This design was run with a modified .lib file in place of the original IHP SG13G2 PDK's. Gate delays, capacitances and power were changed (see the excerpt below), so these are not the results of the original IHP SG13G2. The PDK's .lef, .gds and wire RC files are unchanged.

<file path="src/rtl/basic_gates_pkg.sv">
// Shared definitions for the mux-only gate unit: gate-select enum,
// mux data constants and the default operand width.
package basic_gates_pkg;

    localparam int unsigned DEFAULT_WIDTH = 1;

    localparam logic MUX_ZERO = 1'b0;
    localparam logic MUX_ONE  = 1'b1;

    typedef enum logic [2:0] {
        GATE_AND  = 3'd0,
        GATE_OR   = 3'd1,
        GATE_NAND = 3'd2,
        GATE_NOR  = 3'd3,
        GATE_XOR  = 3'd4,
        GATE_XNOR = 3'd5
    } gate_sel_e;

endpackage

</file>
<file path="src/rtl/basic_gates_mux_mux2.sv">
// mux2: single-bit 2:1 multiplexer, the only logic primitive used by the gate unit.
// Ports: s (select), d0 (data when s=0), d1 (data when s=1), y_c (combinational result).
module mux2 (
    input  logic s,
    input  logic d0,
    input  logic d1,
    output logic y_c
);

    assign y_c = s ? d1 : d0;

endmodule

</file>
<file path="src/rtl/basic_gates_mux.sv">
// basic_gates_mux: bitwise AND/OR (and optionally NAND/NOR/XOR/XNOR) built
// purely from mux2 instances, with results registered on one clock.
// Optional macro: BASIC_GATES_EXT_EN adds the NAND/NOR/XOR/XNOR outputs.
// Ports:
//   clk       rising-edge clock
//   rst       synchronous active-high reset (clears every output)
//   in_valid  qualifies a/b this cycle
//   a         operand A, drives mux selects
//   b         operand B, drives mux data
//   out_valid results were loaded from a valid sample at the last edge
//   and_out, or_out                       registered a AND b, a OR b
//   nand_out, nor_out, xor_out, xnor_out  registered extended gates (macro only)
module basic_gates_mux
    import basic_gates_pkg::*;
#(
    parameter int unsigned WIDTH = DEFAULT_WIDTH
) (
    input  logic             clk,
    input  logic             rst,
    input  logic             in_valid,
    input  logic [WIDTH-1:0] a,
    input  logic [WIDTH-1:0] b,
    output logic             out_valid,
    output logic [WIDTH-1:0] and_out,
`ifdef BASIC_GATES_EXT_EN
    output logic [WIDTH-1:0] or_out,
    output logic [WIDTH-1:0] nand_out,
    output logic [WIDTH-1:0] nor_out,
    output logic [WIDTH-1:0] xor_out,
    output logic [WIDTH-1:0] xnor_out
`else
    output logic [WIDTH-1:0] or_out
`endif
);

    logic [WIDTH-1:0] and_c;
    logic [WIDTH-1:0] or_c;

    // Per-bit mux trees; a[i] is always the select, b[i] (or its inverse) the data.
    for (genvar i = 0; i < int'(WIDTH); i++) begin : g_bit
        mux2 u_and (.s(a[i]), .d0(MUX_ZERO), .d1(b[i]),    .y_c(and_c[i]));
        mux2 u_or  (.s(a[i]), .d0(b[i]),     .d1(MUX_ONE), .y_c(or_c[i]));
    end

`ifdef BASIC_GATES_EXT_EN
    logic [WIDTH-1:0] not_b_c;
    logic [WIDTH-1:0] nand_c;
    logic [WIDTH-1:0] nor_c;
    logic [WIDTH-1:0] xor_c;
    logic [WIDTH-1:0] xnor_c;

    // Inversion is itself a mux (select on b), shared by every extended gate.
    for (genvar i = 0; i < int'(WIDTH); i++) begin : g_ext_bit
        mux2 u_not_b (.s(b[i]), .d0(MUX_ONE),    .d1(MUX_ZERO),   .y_c(not_b_c[i]));
        mux2 u_nand  (.s(a[i]), .d0(MUX_ONE),    .d1(not_b_c[i]), .y_c(nand_c[i]));
        mux2 u_nor   (.s(a[i]), .d0(not_b_c[i]), .d1(MUX_ZERO),   .y_c(nor_c[i]));
        mux2 u_xor   (.s(a[i]), .d0(b[i]),       .d1(not_b_c[i]), .y_c(xor_c[i]));
        mux2 u_xnor  (.s(a[i]), .d0(not_b_c[i]), .d1(b[i]),       .y_c(xnor_c[i]));
    end
`endif

    // Result registers: reset wins, a valid sample loads, otherwise hold.
    always_ff @(posedge clk) begin
        if (rst) begin
            out_valid <= 1'b0;
            and_out   <= '0;
            or_out    <= '0;
`ifdef BASIC_GATES_EXT_EN
            nand_out  <= '0;
            nor_out   <= '0;
            xor_out   <= '0;
            xnor_out  <= '0;
`endif
        end else begin
            out_valid <= in_valid;
            if (in_valid) begin
                and_out  <= and_c;
                or_out   <= or_c;
`ifdef BASIC_GATES_EXT_EN
                nand_out <= nand_c;
                nor_out  <= nor_c;
                xor_out  <= xor_c;
                xnor_out <= xnor_c;
`endif
            end
        end
    end

endmodule

</file>
<file path="config.mk">
export PLATFORM = ihp-sg13g2
export DESIGN_NAME = basic_gates_mux
export DESIGN_NICKNAME = d
export VERILOG_FILES = /design/src/rtl/basic_gates_pkg.sv /design/src/rtl/basic_gates_mux_mux2.sv /design/src/rtl/basic_gates_mux.sv
export SDC_FILE = /design/constraint.sdc
export NUM_CORES = 1
export LEC_CHECK = 0
export BUFFER_PORTS_ARGS = -buffer_cell sg13g2_buf_2
export CORE_AREA = 22 22 85 88
export DETAILED_ROUTE_END_ITERATION = 16
export DIE_AREA = 0 0 107 110
export LIB_FILES = /design/modified/sg13g2_stdcell_typ_1p20V_25C.lib
export PLACE_DENSITY = 0.3
export SLEW_MARGIN = 20
export SYNTH_ARGS = -nofsm -noshare
export SYNTH_HDL_FRONTEND = slang
export SYNTH_SLANG_ARGS = --single-unit
</file>
<file path="constraint.sdc">
create_clock -name clk -period 0.95 [get_ports clk]
set_clock_uncertainty 0.1 [all_clocks]
set_input_delay 0 -clock clk [delete_from_list [all_inputs] [get_ports clk]]
set_output_delay 0 -clock clk [all_outputs]
set_load 0.03 [all_outputs]
</file>
<file path="ihp-sg13g2_excerpts/config.mk">
# Excerpt of ihp-sg13g2/config.mk
# The design's config.mk overrides what is set with ?=.
export DONT_USE_CELLS += \
sg13g2_lgcp_1 \
sg13g2_sighold \
sg13g2_slgcp_1 \
sg13g2_dfrbp_2
export CORE_MARGIN ?= 17.5
export PLACE_DENSITY ?= 0.65
export MIN_ROUTING_LAYER    ?= Metal2
export MAX_ROUTING_LAYER    ?= Metal5
</file>
<file path="ihp-sg13g2_excerpts/tech.lef">
# Excerpt of ihp-sg13g2/lef/sg13g2_tech.lef
LAYER Metal2
  TYPE ROUTING ;
  DIRECTION VERTICAL ;
  PITCH 0.48 ;
  WIDTH 0.20 ;
END Metal2
LAYER Metal3
  TYPE ROUTING ;
  DIRECTION HORIZONTAL ;
  PITCH 0.42 ;
  WIDTH 0.20 ;
END Metal3
LAYER Metal4
  TYPE ROUTING ;
  DIRECTION VERTICAL ;
  PITCH 0.48 ;
  WIDTH 0.20 ;
END Metal4
LAYER Metal5
  TYPE ROUTING ;
  DIRECTION HORIZONTAL ;
  PITCH 0.42 ;
  WIDTH 0.20 ;
END Metal5
# Excerpt of ihp-sg13g2/lef/sg13g2_stdcell.lef
SITE CoreSite
  CLASS CORE ;
  SIZE 0.48 BY 3.78 ;
END CoreSite
</file>
<file path="ihp-sg13g2_excerpts/setRC.tcl">
# Excerpt of ihp-sg13g2/setRC.tcl
# Resistance in kohm and capacitance in pF, per um of wire. Final timing uses extracted values instead.
set_layer_rc -layer Metal2 -resistance 2.53519E-03 -capacitance 1.69121E-04
set_layer_rc -layer Metal3 -resistance 1.54329E-03 -capacitance 1.82832E-04
set_layer_rc -layer Metal4 -resistance 6.31424E-04 -capacitance 1.66454E-04
set_layer_rc -layer Metal5 -resistance 6.84051E-04 -capacitance 8.57431E-05
set_wire_rc -signal -resistance 2.07259E-03 -capacitance 1.73072E-04
set_wire_rc -clock -resistance 2.48603E-03 -capacitance 1.44812E-04
</file>
<file path="ihp-sg13g2_excerpts/modified/cells.lib">
/* Modified .lib (not the original IHP SG13G2 values) */
/* Excerpt of the modified library that the flow read. Cells: for some kinds of gate, the type with
   the most instances after synthesis of the first run. It also covers part of the worst setup path
   after synthesis of the first run. Some of that path's arcs have their delay table, with only the
   index points near the path's slews and loads. The other tables are samples, cut to their first
   index points. Other cells, attributes and tables are omitted. */
/* /design/modified/sg13g2_stdcell_typ_1p20V_25C.lib (modified) */
library (sg13g2_stdcell_typ_1p20V_25C) {
  delay_model : table_lookup;
  capacitive_load_unit (1,pf);
  leakage_power_unit : "1pW";
  time_unit : "1ns";
  voltage_unit : "1V";
  input_threshold_pct_fall : 50;
  input_threshold_pct_rise : 50;
  nom_voltage : 1.2;
  output_threshold_pct_fall : 50;
  output_threshold_pct_rise : 50;
  slew_lower_threshold_pct_fall : 20;
  slew_lower_threshold_pct_rise : 20;
  slew_upper_threshold_pct_fall : 80;
  slew_upper_threshold_pct_rise : 80;
  power_lut_template (POWER_7x7ds1) {
    variable_1 : input_transition_time;
    variable_2 : total_output_net_capacitance;
  }
  lu_table_template (TIMING_DELAY_7x7ds1) {
    variable_1 : input_net_transition;
    variable_2 : total_output_net_capacitance;
  }
  power_lut_template (passive_POWER_7x1ds1) {
    variable_1 : input_transition_time;
  }
  cell (sg13g2_a21oi_1) {
    area : 9.072;
    cell_leakage_power : 76.6996;
    pin (Y) {
      direction : "output";
      function : "!((A1*A2)+B1)";
      max_capacitance : 0.3;
      timing () {
        related_pin : "A1";
        timing_sense : negative_unate;
        timing_type : combinational;
        cell_rise (TIMING_DELAY_7x7ds1) {
          index_1 ("0.0186, 0.0966");
          index_2 ("0.001, 0.0234");
          values ( \
            "0.0675507, 0.257332", \
            "0.104613, 0.304073" \
          );
        }
      }
      internal_power () {
        related_pin : "B1";
        rise_power (POWER_7x7ds1) {
          index_1 ("0.0186, 0.0966");
          index_2 ("0.001, 0.0234");
          values ( \
            "0.00176382, 0.00211574", \
            "0.00171707, 0.00192001" \
          );
        }
      }
    }
    pin (A1) {
      direction : "input";
      capacitance : 0.00355643;
      rise_capacitance : 0.00352339;
      fall_capacitance : 0.00358947;
    }
    pin (A2) {
      direction : "input";
      capacitance : 0.0035984;
      rise_capacitance : 0.00365307;
      fall_capacitance : 0.00354373;
    }
    pin (B1) {
      direction : "input";
      capacitance : 0.00339638;
      rise_capacitance : 0.00347958;
      fall_capacitance : 0.00331319;
    }
  }
  cell (sg13g2_dfrbpq_1) {
    area : 48.9888;
    cell_leakage_power : 301.204;
    pin (Q) {
      direction : "output";
      function : "IQ";
      max_capacitance : 0.3;
      timing () {
        related_pin : "CLK";
        timing_sense : non_unate;
        timing_type : rising_edge;
        cell_rise (TIMING_DELAY_7x7ds1) {
          index_1 ("0.0186, 0.0966, 0.174");
          index_2 ("0.0234, 0.039");
          values ( \
            "0.201616, 0.241034", \
            "0.236329, 0.275852", \
            "0.259578, 0.299091" \
          );
        }
      }
    }
    pin (CLK) {
      direction : "input";
      capacitance : 0.0026035;
      rise_capacitance : 0.00279119;
      fall_capacitance : 0.00238453;
      internal_power () {
        rise_power (passive_POWER_7x1ds1) {
          index_1 ("0.0186, 0.0966, 0.174");
          values ( \
            "0.0128143, 0.0123662, 0.0123968" \
          );
        }
      }
    }
    pin (D) {
      direction : "input";
      capacitance : 0.00133444;
      rise_capacitance : 0.00132496;
      fall_capacitance : 0.00134394;
    }
    pin (RESET_B) {
      direction : "input";
      capacitance : 0.00478146;
      rise_capacitance : 0.00479079;
      fall_capacitance : 0.00477368;
    }
    ff (IQ,IQN) {
      clear : "RESET_B'";
      clocked_on : "CLK";
      next_state : "D";
    }
  }
  cell (sg13g2_nand2b_1) {
    area : 9.072;
    cell_leakage_power : 75.8846;
    pin (Y) {
      direction : "output";
      function : "!(!A_N*B)";
      max_capacitance : 0.3;
      timing () {
        related_pin : "B";
        timing_sense : negative_unate;
        timing_type : combinational;
        cell_fall (TIMING_DELAY_7x7ds1) {
          index_1 ("0.0966, 0.174");
          index_2 ("0.001, 0.0234");
          values ( \
            "0.0526054, 0.144451", \
            "0.0648663, 0.170995" \
          );
        }
      }
      internal_power () {
        related_pin : "B";
        rise_power (POWER_7x7ds1) {
          index_1 ("0.0186, 0.0966, 0.174");
          index_2 ("0.001, 0.0234");
          values ( \
            "0.00301488, 0.00324083", \
            "0.00280139, 0.00304618", \
            "0.0029938, 0.00295714" \
          );
        }
      }
    }
    pin (A_N) {
      direction : "input";
      capacitance : 0.00273546;
      rise_capacitance : 0.00277196;
      fall_capacitance : 0.00269896;
    }
    pin (B) {
      direction : "input";
      capacitance : 0.00369095;
      rise_capacitance : 0.00383533;
      fall_capacitance : 0.00354659;
    }
  }
  cell (sg13g2_nor2b_1) {
    area : 9.072;
    cell_leakage_power : 114.627;
    pin (Y) {
      direction : "output";
      function : "!(A+!B_N)";
      max_capacitance : 0.3;
      timing () {
        related_pin : "A";
        timing_sense : negative_unate;
        timing_type : combinational;
        cell_rise (TIMING_DELAY_7x7ds1) {
          index_1 ("0.0186, 0.0966");
          index_2 ("0.001, 0.0234");
          values ( \
            "0.0423864, 0.201706", \
            "0.0699049, 0.244032" \
          );
        }
      }
    }
    pin (A) {
      direction : "input";
      capacitance : 0.00301118;
      rise_capacitance : 0.0030873;
      fall_capacitance : 0.00293507;
    }
    pin (B_N) {
      direction : "input";
      capacitance : 0.00233391;
      rise_capacitance : 0.00236501;
      fall_capacitance : 0.00230281;
    }
  }
  cell (sg13g2_o21ai_1) {
    area : 9.072;
    cell_leakage_power : 79.7832;
    pin (Y) {
      direction : "output";
      function : "!((A1+A2)*B1)";
      max_capacitance : 0.3;
      timing () {
        related_pin : "A1";
        timing_sense : negative_unate;
        timing_type : combinational;
        cell_rise (TIMING_DELAY_7x7ds1) {
          index_1 ("0.0186, 0.0966, 0.174");
          index_2 ("0.001, 0.0234, 0.039");
          values ( \
            "0.0728572, 0.243753, 0.360773", \
            "0.10393, 0.279075, 0.396402", \
            "0.124134, 0.309304, 0.427061" \
          );
        }
      }
    }
    pin (A1) {
      direction : "input";
      capacitance : 0.00367499;
      rise_capacitance : 0.00377596;
      fall_capacitance : 0.00357402;
    }
    pin (A2) {
      direction : "input";
      capacitance : 0.00364125;
      rise_capacitance : 0.00384502;
      fall_capacitance : 0.00343749;
    }
    pin (B1) {
      direction : "input";
      capacitance : 0.0034985;
      rise_capacitance : 0.00359659;
      fall_capacitance : 0.00340041;
    }
  }
  cell (sg13g2_tiehi) {
    area : 7.2576;
    cell_leakage_power : 31.3557;
    pin (L_HI) {
      direction : "output";
      function : "1";
    }
  }
}
</file>
# results with the modified .lib
## After elaboration in Yosys (flattened, before gate mapping)

Cells that the tools add are included.

| operators by class | value |
|---|---|
| muxes and demuxes | 2 |

Operators by type and width:

| operator | number |
|---|---|
| $mux W1 | 2 |

| word-level totals | value |
|---|---|
| register bits | 3 |
| word-level logic and storage cells | 5 |
| bits of input ports | 5 |
| output and inout port bits | 3 |

## Depth between registers and ports, before layout

Gate-level depths: netlist of the first run.

| depth | value |
|---|---|
| depth in word-level cells | 1 |
| depth in mapped cells | 2 |

## By module

From an unflattened synthesis of the first run, not the netlist that was laid out.

| second synthesis, totals | value |
|---|---|
| cells, all modules | 14 |
| area, all modules | 279.4 µm² |

By module, submodules not included:

| module | cells an instance | area each (µm²) | times used | sequential area each (µm²) |
|---|---|---|---|---|
| basic_gates_mux | 12 | 243.1 | 1 | 147.0 |
| mux2 | 1 | 18.1 | 2 | 0.0 |

## Worst setup path before layout of the first run

OpenSTA, ideal clock, no wires.

| timing | value |
|---|---|
| kind | flip-flop to flip-flop |
| from | register, netlist name and_out |
| to | register and_out |
| stages on the path, launching flop included | 3 |
| arrival | 0.370 ns |
| path slack | 0.363 ns |
| library setup time | 0.117 ns |
| cells stage by stage | dfrbpq_1 > nand2b_1 > a21oi_1 |

RTL lines:

| element | RTL line | RTL |
|---|---|---|
| end signal, assigned | basic_gates_mux.sv:77 | `and_out <= and_c;` |
| end, declared | basic_gates_mux.sv:24 | `output logic [WIDTH-1:0] and_out,` |

## Worst setup path after layout of the first run

| timing | value |
|---|---|
| from | input a |
| to | register or_out |

| on the way | value |
|---|---|
| cells in the longest elaborated chain, start to end | 1 |

Ends and longest elaborated chain:

| element | RTL line | RTL |
|---|---|---|
| start, declared | basic_gates_mux.sv:21 | `input logic [WIDTH-1:0] a,` |
| $mux W1 | basic_gates_mux_mux2.sv:10 | `assign y_c = s ? d1 : d0;` |
| end signal, assigned | basic_gates_mux.sv:78 | `or_out <= or_c;` |
| end, declared | basic_gates_mux.sv:32 | `output logic [WIDTH-1:0] or_out` |

No other way between the ends.
A chain may end at the register's enable or synchronous reset.

## Use of the excerpt's cells after synthesis of the first run

Cells by type:

| cell type | number | total area (µm²) |
|---|---|---|
| dfrbpq_1 | 3 | 147.0 |
| a21oi_1 | 2 | 18.1 |
| nand2b_1 | 2 | 18.1 |
| nor2b_1 | 1 | 9.1 |
| o21ai_1 | 1 | 9.1 |
| tiehi | 1 | 7.3 |
| types not in the excerpt (1) | 1 | 9.1 |
| all cells | 11 | 217.7 |

## Worst setup path after synthesis of the first run, arc by arc

OpenSTA, ideal clock, no wires.

| launch | value |
|---|---|
| kind | flip-flop to flip-flop |
| clock arrival at the launching flip-flop | 0.0000 ns |

Arc by arc:

| cell type | timing arc | edge in and out | input transition (ns) | output load (pF) | cell delay (ns) | arrival at the output (ns) |
|---|---|---|---|---|---|---|
| dfrbpq_1 | CLK to Q | rise to rise | 0.0000 | 0.0338 | 0.2197 | 0.2197 |
| nand2b_1 | B to Y | rise to fall | 0.1319 | 0.0036 | 0.0696 | 0.2892 |
| a21oi_1 | A1 to Y | fall to rise | 0.0411 | 0.0013 | 0.0810 | 0.3703 |

| at the end point | value |
|---|---|
| arrival | 0.3703 ns |
| data required time | 0.7333 ns |
| path slack | 0.3630 ns |

# results with the modified .lib
==> flow_metrics.tcl, run 1 <==
set metrics [dict create \
    min_period_ns 0.767 \
    synth_compound_gate_area_share_pct 12.5 \
    overflow 0 \
    cp.required_ns 0.88 \
    worstSetupPathType "input port to register" \
    ys_ff_latch 3 \
    grt_pass1_wl_um 878 \
    synthXorXnorAreaFrac_pct 0 \
    cts_resized 0 \
    sequentialPowerShare_pct 56.7 \
    yosysSeqAreaShare_pct 67.5 \
    multiInputGateArea_um2 63.5 \
    tns_ns 0 \
    first_global_vias 137 \
    p_int_uw 310 \
    worst_hold_path_type "register to register" \
    outcome "finished clean" \
    gp_congestion 0.467 \
    wl_metal2_um 295 \
    htreeDepth 1 \
    grt_max_degree 6 \
    peakVddDrop_mv 1.17 \
    fin_crit_sh_pct 80.7 \
    area_growth_pct 82.5 \
    vias 115 \
    drtIter0Drc 4 \
    slew_headroom_pct 96.2 \
    ant_nets 0 \
    numCtsBuffers 3 \
    drt-pass1-iter-count 2 \
    antenna_cells 0 \
    synth_simple_gate_area_share_pct 16.7 \
    cts.reportedPaths.clkPinSlew_ns 0.03 \
    tap_cells 0 \
    via_per_inst 4.11 \
    drt_wl_total_um 590 \
    power_density_nw_per_um2 922 \
    antenna_found_initial 0 \
    synth.distinct_cells 7 \
    synth_top_area_share_pct 67.5 \
    die_area_um2 11800 \
    syn_inst 11 \
    track_usage_pct 0.881 \
    drc 0 \
    worst_slew_pin_slew_ns 0.0951 \
    dr_wl_metal4_um 0 \
    port_buffers 7 \
    cts_buffer_depth 2 \
    hold_viol 0 \
    cap_violations 0 \
    placed_area_um2 296 \
    p_leak_uw 0.124 \
    fill_cells 318 \
    final_area_um2 397 \
    clock_latency_ns 0.14 \
    fin_cells 28 \
    wire_per_inst_um 21.1 \
    dp_slack_ns 0.429 \
    endpoint_kind "register" \
    rsz0062_at_grt "false" \
    combPwrFrac_pct 10.0 \
    drive_above_1_share_pct 39.3 \
    cp.arrival_ns 0.70 \
    muxShareOfSynthArea_pct 0 \
    layout_setup_ws_ns 0.183 \
    setup_viol 0 \
    yosys-top-cells-area "dfrbpq_1 (68%), a21oi_1 (8.3%), nand2b_1 (8.3%), nand3_1 (4.2%), nor2b_1 (4.2%)" \
    start_util_pct 5.39 \
    syn_area_per_cell_um2 19.8 \
    hold_buffers 4 \
    worst_setup_path_start_kind "input port" \
    clkPwrFrac_pct 33.2 \
    boundaryPins 8 \
    synth_comb_area_leader "simple AND/OR/NAND/NOR gates" \
    num_rows 17 \
    slew_viol_final 0 \
    max_freq_ghz 1.30 \
    nets 34 \
    post-route-util_pct 9.83 \
    wl_metal3_um 294 \
    p_sw_uw 56.8 \
    seq_area_um2 147 \
    synth_area_um2 218 \
    synth_top_cell_by_area "dfrbpq_1" \
    yosys_warnings 1 \
    cts.sinks 3 \
    core_um2 4040 \
    fp.dieW_um 107 \
    worstPathMaxFanout 2 \
    switching_share_pct 15.5 \
    drv_fanout 0 \
    cts_setup_buffers 0 \
    cts-root-buf "buf_2" \
    cts_tree "built" \
    dp.cells 20 \
    die_h_um 110 \
]
per-stage QoR:
step	total power, uW	hold WS, ns
after floorplan	223	-0.0466
after global placement	237	0.0504
after detailed placement	237	0.0446
after CTS	371	0.203
after global routing	385	0.225
final	366	0.196
state kept, by name, summed over array words and instances, names as in the netlist:
signal / flops
and_out: 1
or_out: 1
out_valid: 1
power groups by stage:
stage	logic (uW)	clock network (uW)	registers (uW)
after global routing	39.7	137	208
after global placement	27.4	0	210
after detailed placement	27.2	0	210
final	36.8	122	208
after CTS	37.6	126	208
after floorplan	7.24	0	215
cells in the final DEF (no fill, tap or decap):
master	netlist	final
a21oi_1	2	2
buf_2	0	11
dfrbpq_1	3	3
dlygate4sd3_1	0	4
nand2b_1	2	2
nand3_1	1	1
nor2b_1	1	1
o21ai_1	1	1
tiehi	1	3
cell families (layout without fill, tap and decap cells):
group | count (synthesis) | in the layout
simple gates | 4 | 4
compound gates | 3 | 3
flops | 3 | 3
other cells | 1 | 3
buf+inv | 0 | 15
synthesized netlist by cell type (all sizes together):
| cell type | n |
|---|---|
| a21oi | 2 |
| nand2b | 2 |
| nor2b | 1 |
| tiehi | 1 |
| dfrbpq | 3 |
| nand3 | 1 |
| o21ai | 1 |
per-layer routing:
layer / part of all wire (%) / track usage [%]
Metal2: 50 / 2.04
Metal3: 50 / 1.53
Metal4: 0 / 0
Metal5: 0 / 0
worst paths after layout:
kind / end / start / slack [ns] / cells past startpoint
setup / recovery: or_out / a / 0.18 / 4
hold / removal: and_out / and_out / 0.20 / 2
setup reg to reg: or_out / or_out / 0.43 / 2
hold reg to reg: and_out / and_out / 0.20 / 2
worst max-delay path: stages:
cell	delay, ns
dlygate4sd3_1	0.39
buf_2	0.09
o21ai_1	0.11
a21oi_1	0.11
final cells by class:
class                      count  share of cell area, %
tie                            3                   5.48
multi-input combinational      7                   16.0
clock buffer                   4                   9.13
timing repair buffer          11                   32.4
sequential                     3                   37.0
No activity file was read; power rests on OpenSTA's default activity.
==> run 2: changes to the inputs <==
- clock period: 0.95 -> 0.8 ns (I/O delays scaled with it)
# results with the modified .lib
==> run 2 against run 1 <==
Hold slack about the same. Critical path depth unchanged. First-iteration DRC count unchanged. Core utilization unchanged. Clock power up 19%. Sequential share of layout area unchanged. Critical path type unchanged. Design area unchanged.
==> flow_metrics.tcl, run 2 (synthesis results as in run 1) <==
set metrics [dict create \
    critPathBufInv 2 \
    cts.sinks 3 \
    worstSetupPathType "input port to register" \
    drv_fanout 0 \
    worst_slew_pin_slew_ns 0.0863 \
    crit_family "buffers and inverters" \
    outcome "finished clean" \
    htreeDepth 1 \
    top_regs "and_out x1, or_out x1, out_valid x1" \
    antenna_cells 0 \
    numCtsBuffers 3 \
    vias 124 \
    reg2reg_from "and_out" \
    die_area_um2 11800 \
    sequentialPowerShare_pct 56.7 \
    clock_latency_ns 0.15 \
    grt_pass1_wl_um 864 \
    hold_viol 0 \
    fp.dieW_um 107 \
    clkPwrFrac_pct 33.2 \
    p_leak_uw 0.123 \
    seq_area_um2 147 \
    peakVddDrop_mv 1.03 \
    worst_hold_path_type "register to register" \
    slowest_delay_ns 0.39 \
    crit_chain "dlygate4sd3_1 > buf_2 > o21ai_1 > a21oi_1" \
    slew_viol_final 0 \
    nets 34 \
    worstPathMaxFanout 2 \
    endpoint_kind "register" \
    antenna_found_initial 0 \
    drt-pass1-iter-count 4 \
    cts-root-buf "buf_2" \
    max_freq_ghz 1.33 \
    slowest_stage "dlygate4sd3_1" \
    gp_congestion 0.467 \
    post-route-util_pct 9.83 \
    final_common_cell "buf_2" \
    drc 0 \
    die_h_um 110 \
    critPathLaunch "a" \
    fill_cells 327 \
    switching_share_pct 15.5 \
    p_int_uw 368 \
    ant_nets 0 \
    min_period_ns 0.752 \
    area_growth_pct 82.5 \
    overflow 0 \
    slew_headroom_pct 96.6 \
    start_util_pct 5.39 \
    cts_buffer_depth 2 \
    final_cell_mix "buf_2 (11), dlygate4sd3_1 (4), dfrbpq_1 (3), tiehi (3)" \
    multiInputGateArea_um2 63.5 \
    core_um2 4040 \
    drt_wl_total_um 584 \
    setup_viol 0 \
    drtIter0Drc 4 \
    tns_ns 0 \
    cts.reportedPaths.clkPinSlew_ns 0.03 \
    worst_setup_path_start_kind "input port" \
    grt_max_degree 6 \
    via_per_inst 4.43 \
    drive_above_1_share_pct 39.3 \
    wire_per_inst_um 20.9 \
    r2r_setup_slack_ns 0.28 \
    port_buffers 7 \
    power_density_nw_per_um2 1090 \
    cts_tree "built" \
    tap_cells 0 \
    p_sw_uw 67.2 \
    first_global_vias 142 \
    track_usage_pct 0.890 \
    combPwrFrac_pct 10.1 \
    rsz0062_at_grt "false" \
    boundaryPins 8 \
    cp.arrival_ns 0.68 \
    cap_violations 0 \
    fin_crit_sh_pct 94.0 \
    cp.required_ns 0.73 \
    hold_path_startpoint "or_out" \
    num_rows 17 \
]
==> run 2: cell counts in the layout (fill, tap and decap cells not counted) <==
No cell type changed its count.
==> run 2: power by group through the flow <==
stage / clock network, uW / logic [uW] / registers (uW)
2_1_floorplan: 0 / 8.59 / 256
3_3_place_gp: 0 / 33.3 / 249
3_5_place_dp: 0 / 32.8 / 249
4_1_cts: 150 / 45.1 / 247
5_1_grt: 160 / 47.9 / 247
6_report: 145 / 43.8 / 246
==> run 2: metrics by stage <==
stage               hold WS (ns)  cell area [um^2]  power [uW]  setup slack, ns  cells
floorplan                -0.0466               232         264            0.213     13
global placement          0.0510               296         282            0.260     20
detailed placement        0.0450               296         282            0.281     20
CTS                        0.202               397         442           0.0438     28
global route               0.223               397         455           0.0374     28
finish                     0.196               397         435           0.0483     28
==> run 2: final timing paths <==
kind,endpoint,depth (start not counted)
hold / removal,or_out,2
hold reg to reg,or_out,2
setup reg to reg,and_out,2
setup / recovery,or_out,4
==> run 2: worst min-delay path, delay by kind of cell (launching register included) <==
family / cells / cell delay (ns)
AO/OA/AOI/OAI: 1 / 0.07
flip-flops: 1 / 0.16
AND/OR/NAND/NOR: 1 / 0.04
==> run 2: what timing repair did <==
item                                    in CTS  in global routing
resized for setup                            0                  0
endpoints found under the setup margin       0                  0
hold endpoints to repair                     3                  0
hold buffers                                 4                  0
setup buffers                                0                  0
==> run 2: layer usage <==
metal | routed length [um] | GRT usage (%) | vias up
Metal2 | 260 | 1.59 | 54
Metal4 | 0 | 0 | 0
Metal5 | 0 | 0 | -
Metal1 | - | - | 70
Metal3 | 324 | 1.91 | 0
==> run 2: final cells by class <==
class | count | area share (%)
Multi-Input combinational cell | 7 | 16.0
Tie cell | 3 | 5.48
Clock buffer | 4 | 9.13
Timing Repair Buffer | 11 | 32.4
Sequential cell | 3 | 37.0
==> run 3: changes to the inputs <==
- SETUP_SLACK_MARGIN: default -> 0.05
# results with the modified .lib
==> run 3 against run 2 <==
Via count up 1.6%. Largest power group unchanged. Global-route usage about the same. Clock-buffer cell count unchanged. Routed wire length up 4.1%. Final cell count unchanged. Flip-flop and latch count unchanged. Design area up 4.6%. Total power up 0.87%. Critical endpoint is now and_out. Register-to-register slack worse by 0.02 ns. Combinational power up 9.4%. Fmax up 5.7%. Highest routed layer unchanged.
==> flow_metrics.tcl, run 3 (synthesis results as in run 1) <==
set metrics [dict create \
    dp.cells 20 \
    boundaryPins 8 \
    drive_above_1_share_pct 42.9 \
    rsz0062_at_grt "false" \
    drt_wl_total_um 608 \
    reg2reg_from "and_out" \
    tns_ns 0 \
    power_density_nw_per_um2 1060 \
    r2r_setup_slack_ns 0.26 \
    dp_slack_ns 0.281 \
    cts-root-buf "buf_2" \
    tap_cells 0 \
    worst_setup_path_start_kind "input port" \
    rr_worst_depth 2 \
    cts.sinks 3 \
    drt-pass1-iter-count 2 \
    slew_viol_final 0 \
    antenna_found_initial 0 \
    final_area_um2 415 \
    worstPathMaxFanout 2 \
    peakVddDrop_mv 1.07 \
    cts_setup_buffers 0 \
    cts.reportedPaths.clkPinSlew_ns 0.03 \
    area_growth_pct 90.8 \
    rr_endpoint "and_out" \
    p_leak_uw 0.123 \
    cp.required_ns 0.73 \
    ant_nets 0 \
    fin_cells 28 \
    core_um2 4040 \
    layout_setup_ws_ns 0.0889 \
    drtIter0Drc 7 \
    die_area_um2 11800 \
    slew_headroom_pct 96.5 \
    final_cell_mix "buf_2 (10), dfrbpq_1 (3), tiehi (3), dlygate4sd3_1 (3), nand2b_1 (2)" \
    die_h_um 110 \
    top_regs "and_out x1, or_out x1, out_valid x1" \
    start_util_pct 5.39 \
    cap_violations 0 \
    wire_per_inst_um 21.7 \
    critPathLaunch "b" \
    worst_slew_pin_slew_ns 0.0883 \
    hold_viol 0 \
    endpoint_kind "register" \
    fp.dieW_um 107 \
    cts_buffer_depth 2 \
    cp.arrival_ns 0.64 \
    vias 126 \
    hold_path_startpoint "b" \
    drv_fanout 0 \
    antenna_cells 0 \
    outcome "finished clean" \
    drc 0 \
    numCtsBuffers 3 \
    overflow 0 \
    worstSetupPathType "input port to register" \
    fin_crit_sh_pct 88.9 \
    first_global_vias 145 \
    grt_max_degree 6 \
    cp-endpoint "and_out" \
    track_usage_pct 0.908 \
    num_rows 17 \
    nets 34 \
    max_freq_ghz 1.41 \
    htreeDepth 1 \
    placed_area_um2 296 \
    final_common_cell "buf_2" \
    setup_viol 0 \
    clock_latency_ns 0.14 \
    cts_tree "built" \
    grt_pass1_wl_um 892 \
    port_buffers 7 \
    worst_hold_path_type "input port to register" \
    via_per_inst 4.50 \
    min_period_ns 0.711 \
    gp_congestion 0.467 \
    post-route-util_pct 10.3 \
]
[run 3: changes by cell type in the layout (fill, tap and decap cells not counted), sizes merged]
cell,change
dlygate4sd2,+1
dlygate4sd3,-1
[run 3: cell type report]
cell class / count / area [um^2]
multi-input cells: 7 / 68.9
fillers: 327 / 3630
clock buffers: 4 / 36.3
flip-flops and latches: 3 / 147
tie cells: 3 / 21.8
repair buffers: 11 / 142
[run 3: routing by layer]
layer,GRT usage (%),routed length (um),vias to the layer above
Metal5,0,0,-
Metal4,0,0,0
Metal3,1.94,343,0
Metal2,1.63,264,56
Metal1,-,-,70
[run 3: worst max-delay path: stages]
cell,delay [ns]
buf_2,0.06
dlygate4sd3_1,0.39
nand3_1,0.09
a21oi_2,0.10
[run 3: through the flow]
| stage | total power (uW) | hold WS [ns] |
|---|---|---|
| after floorplan | 264 | -0.0466 |
| after global placement | 282 | 0.0510 |
| after detailed placement | 282 | 0.0450 |
| after CTS | 442 | 0.0291 |
| after global routing | 459 | 0.0241 |
| final | 439 | 0.0294 |
[run 3: worst min-delay path by stage]
stage	slack, ns	to	depth (start not counted)
finish	0.03	or_out	3
global route	0.02	or_out	3
CTS	0.03	or_out	3
detailed placement	0.04	out_valid	2
global placement	0.05	out_valid	2
floorplan	-0.05	out_valid	1
[run 3: timing repair]
| action | in CTS | in global routing |
|---|---|---|
| hold buffers | 4 | 0 |
| gates resized for setup | 0 | 3 |
| endpoints found under the setup margin | 0 | 2 |
| hold endpoints to repair | 3 | 0 |
[run 3: power by group]
part / switching [uW] / internal [uW]
registers: 1.74 / 245
clock network: 46.5 / 97.7
logic: 20.0 / 27.9
total: 68.2 / 370
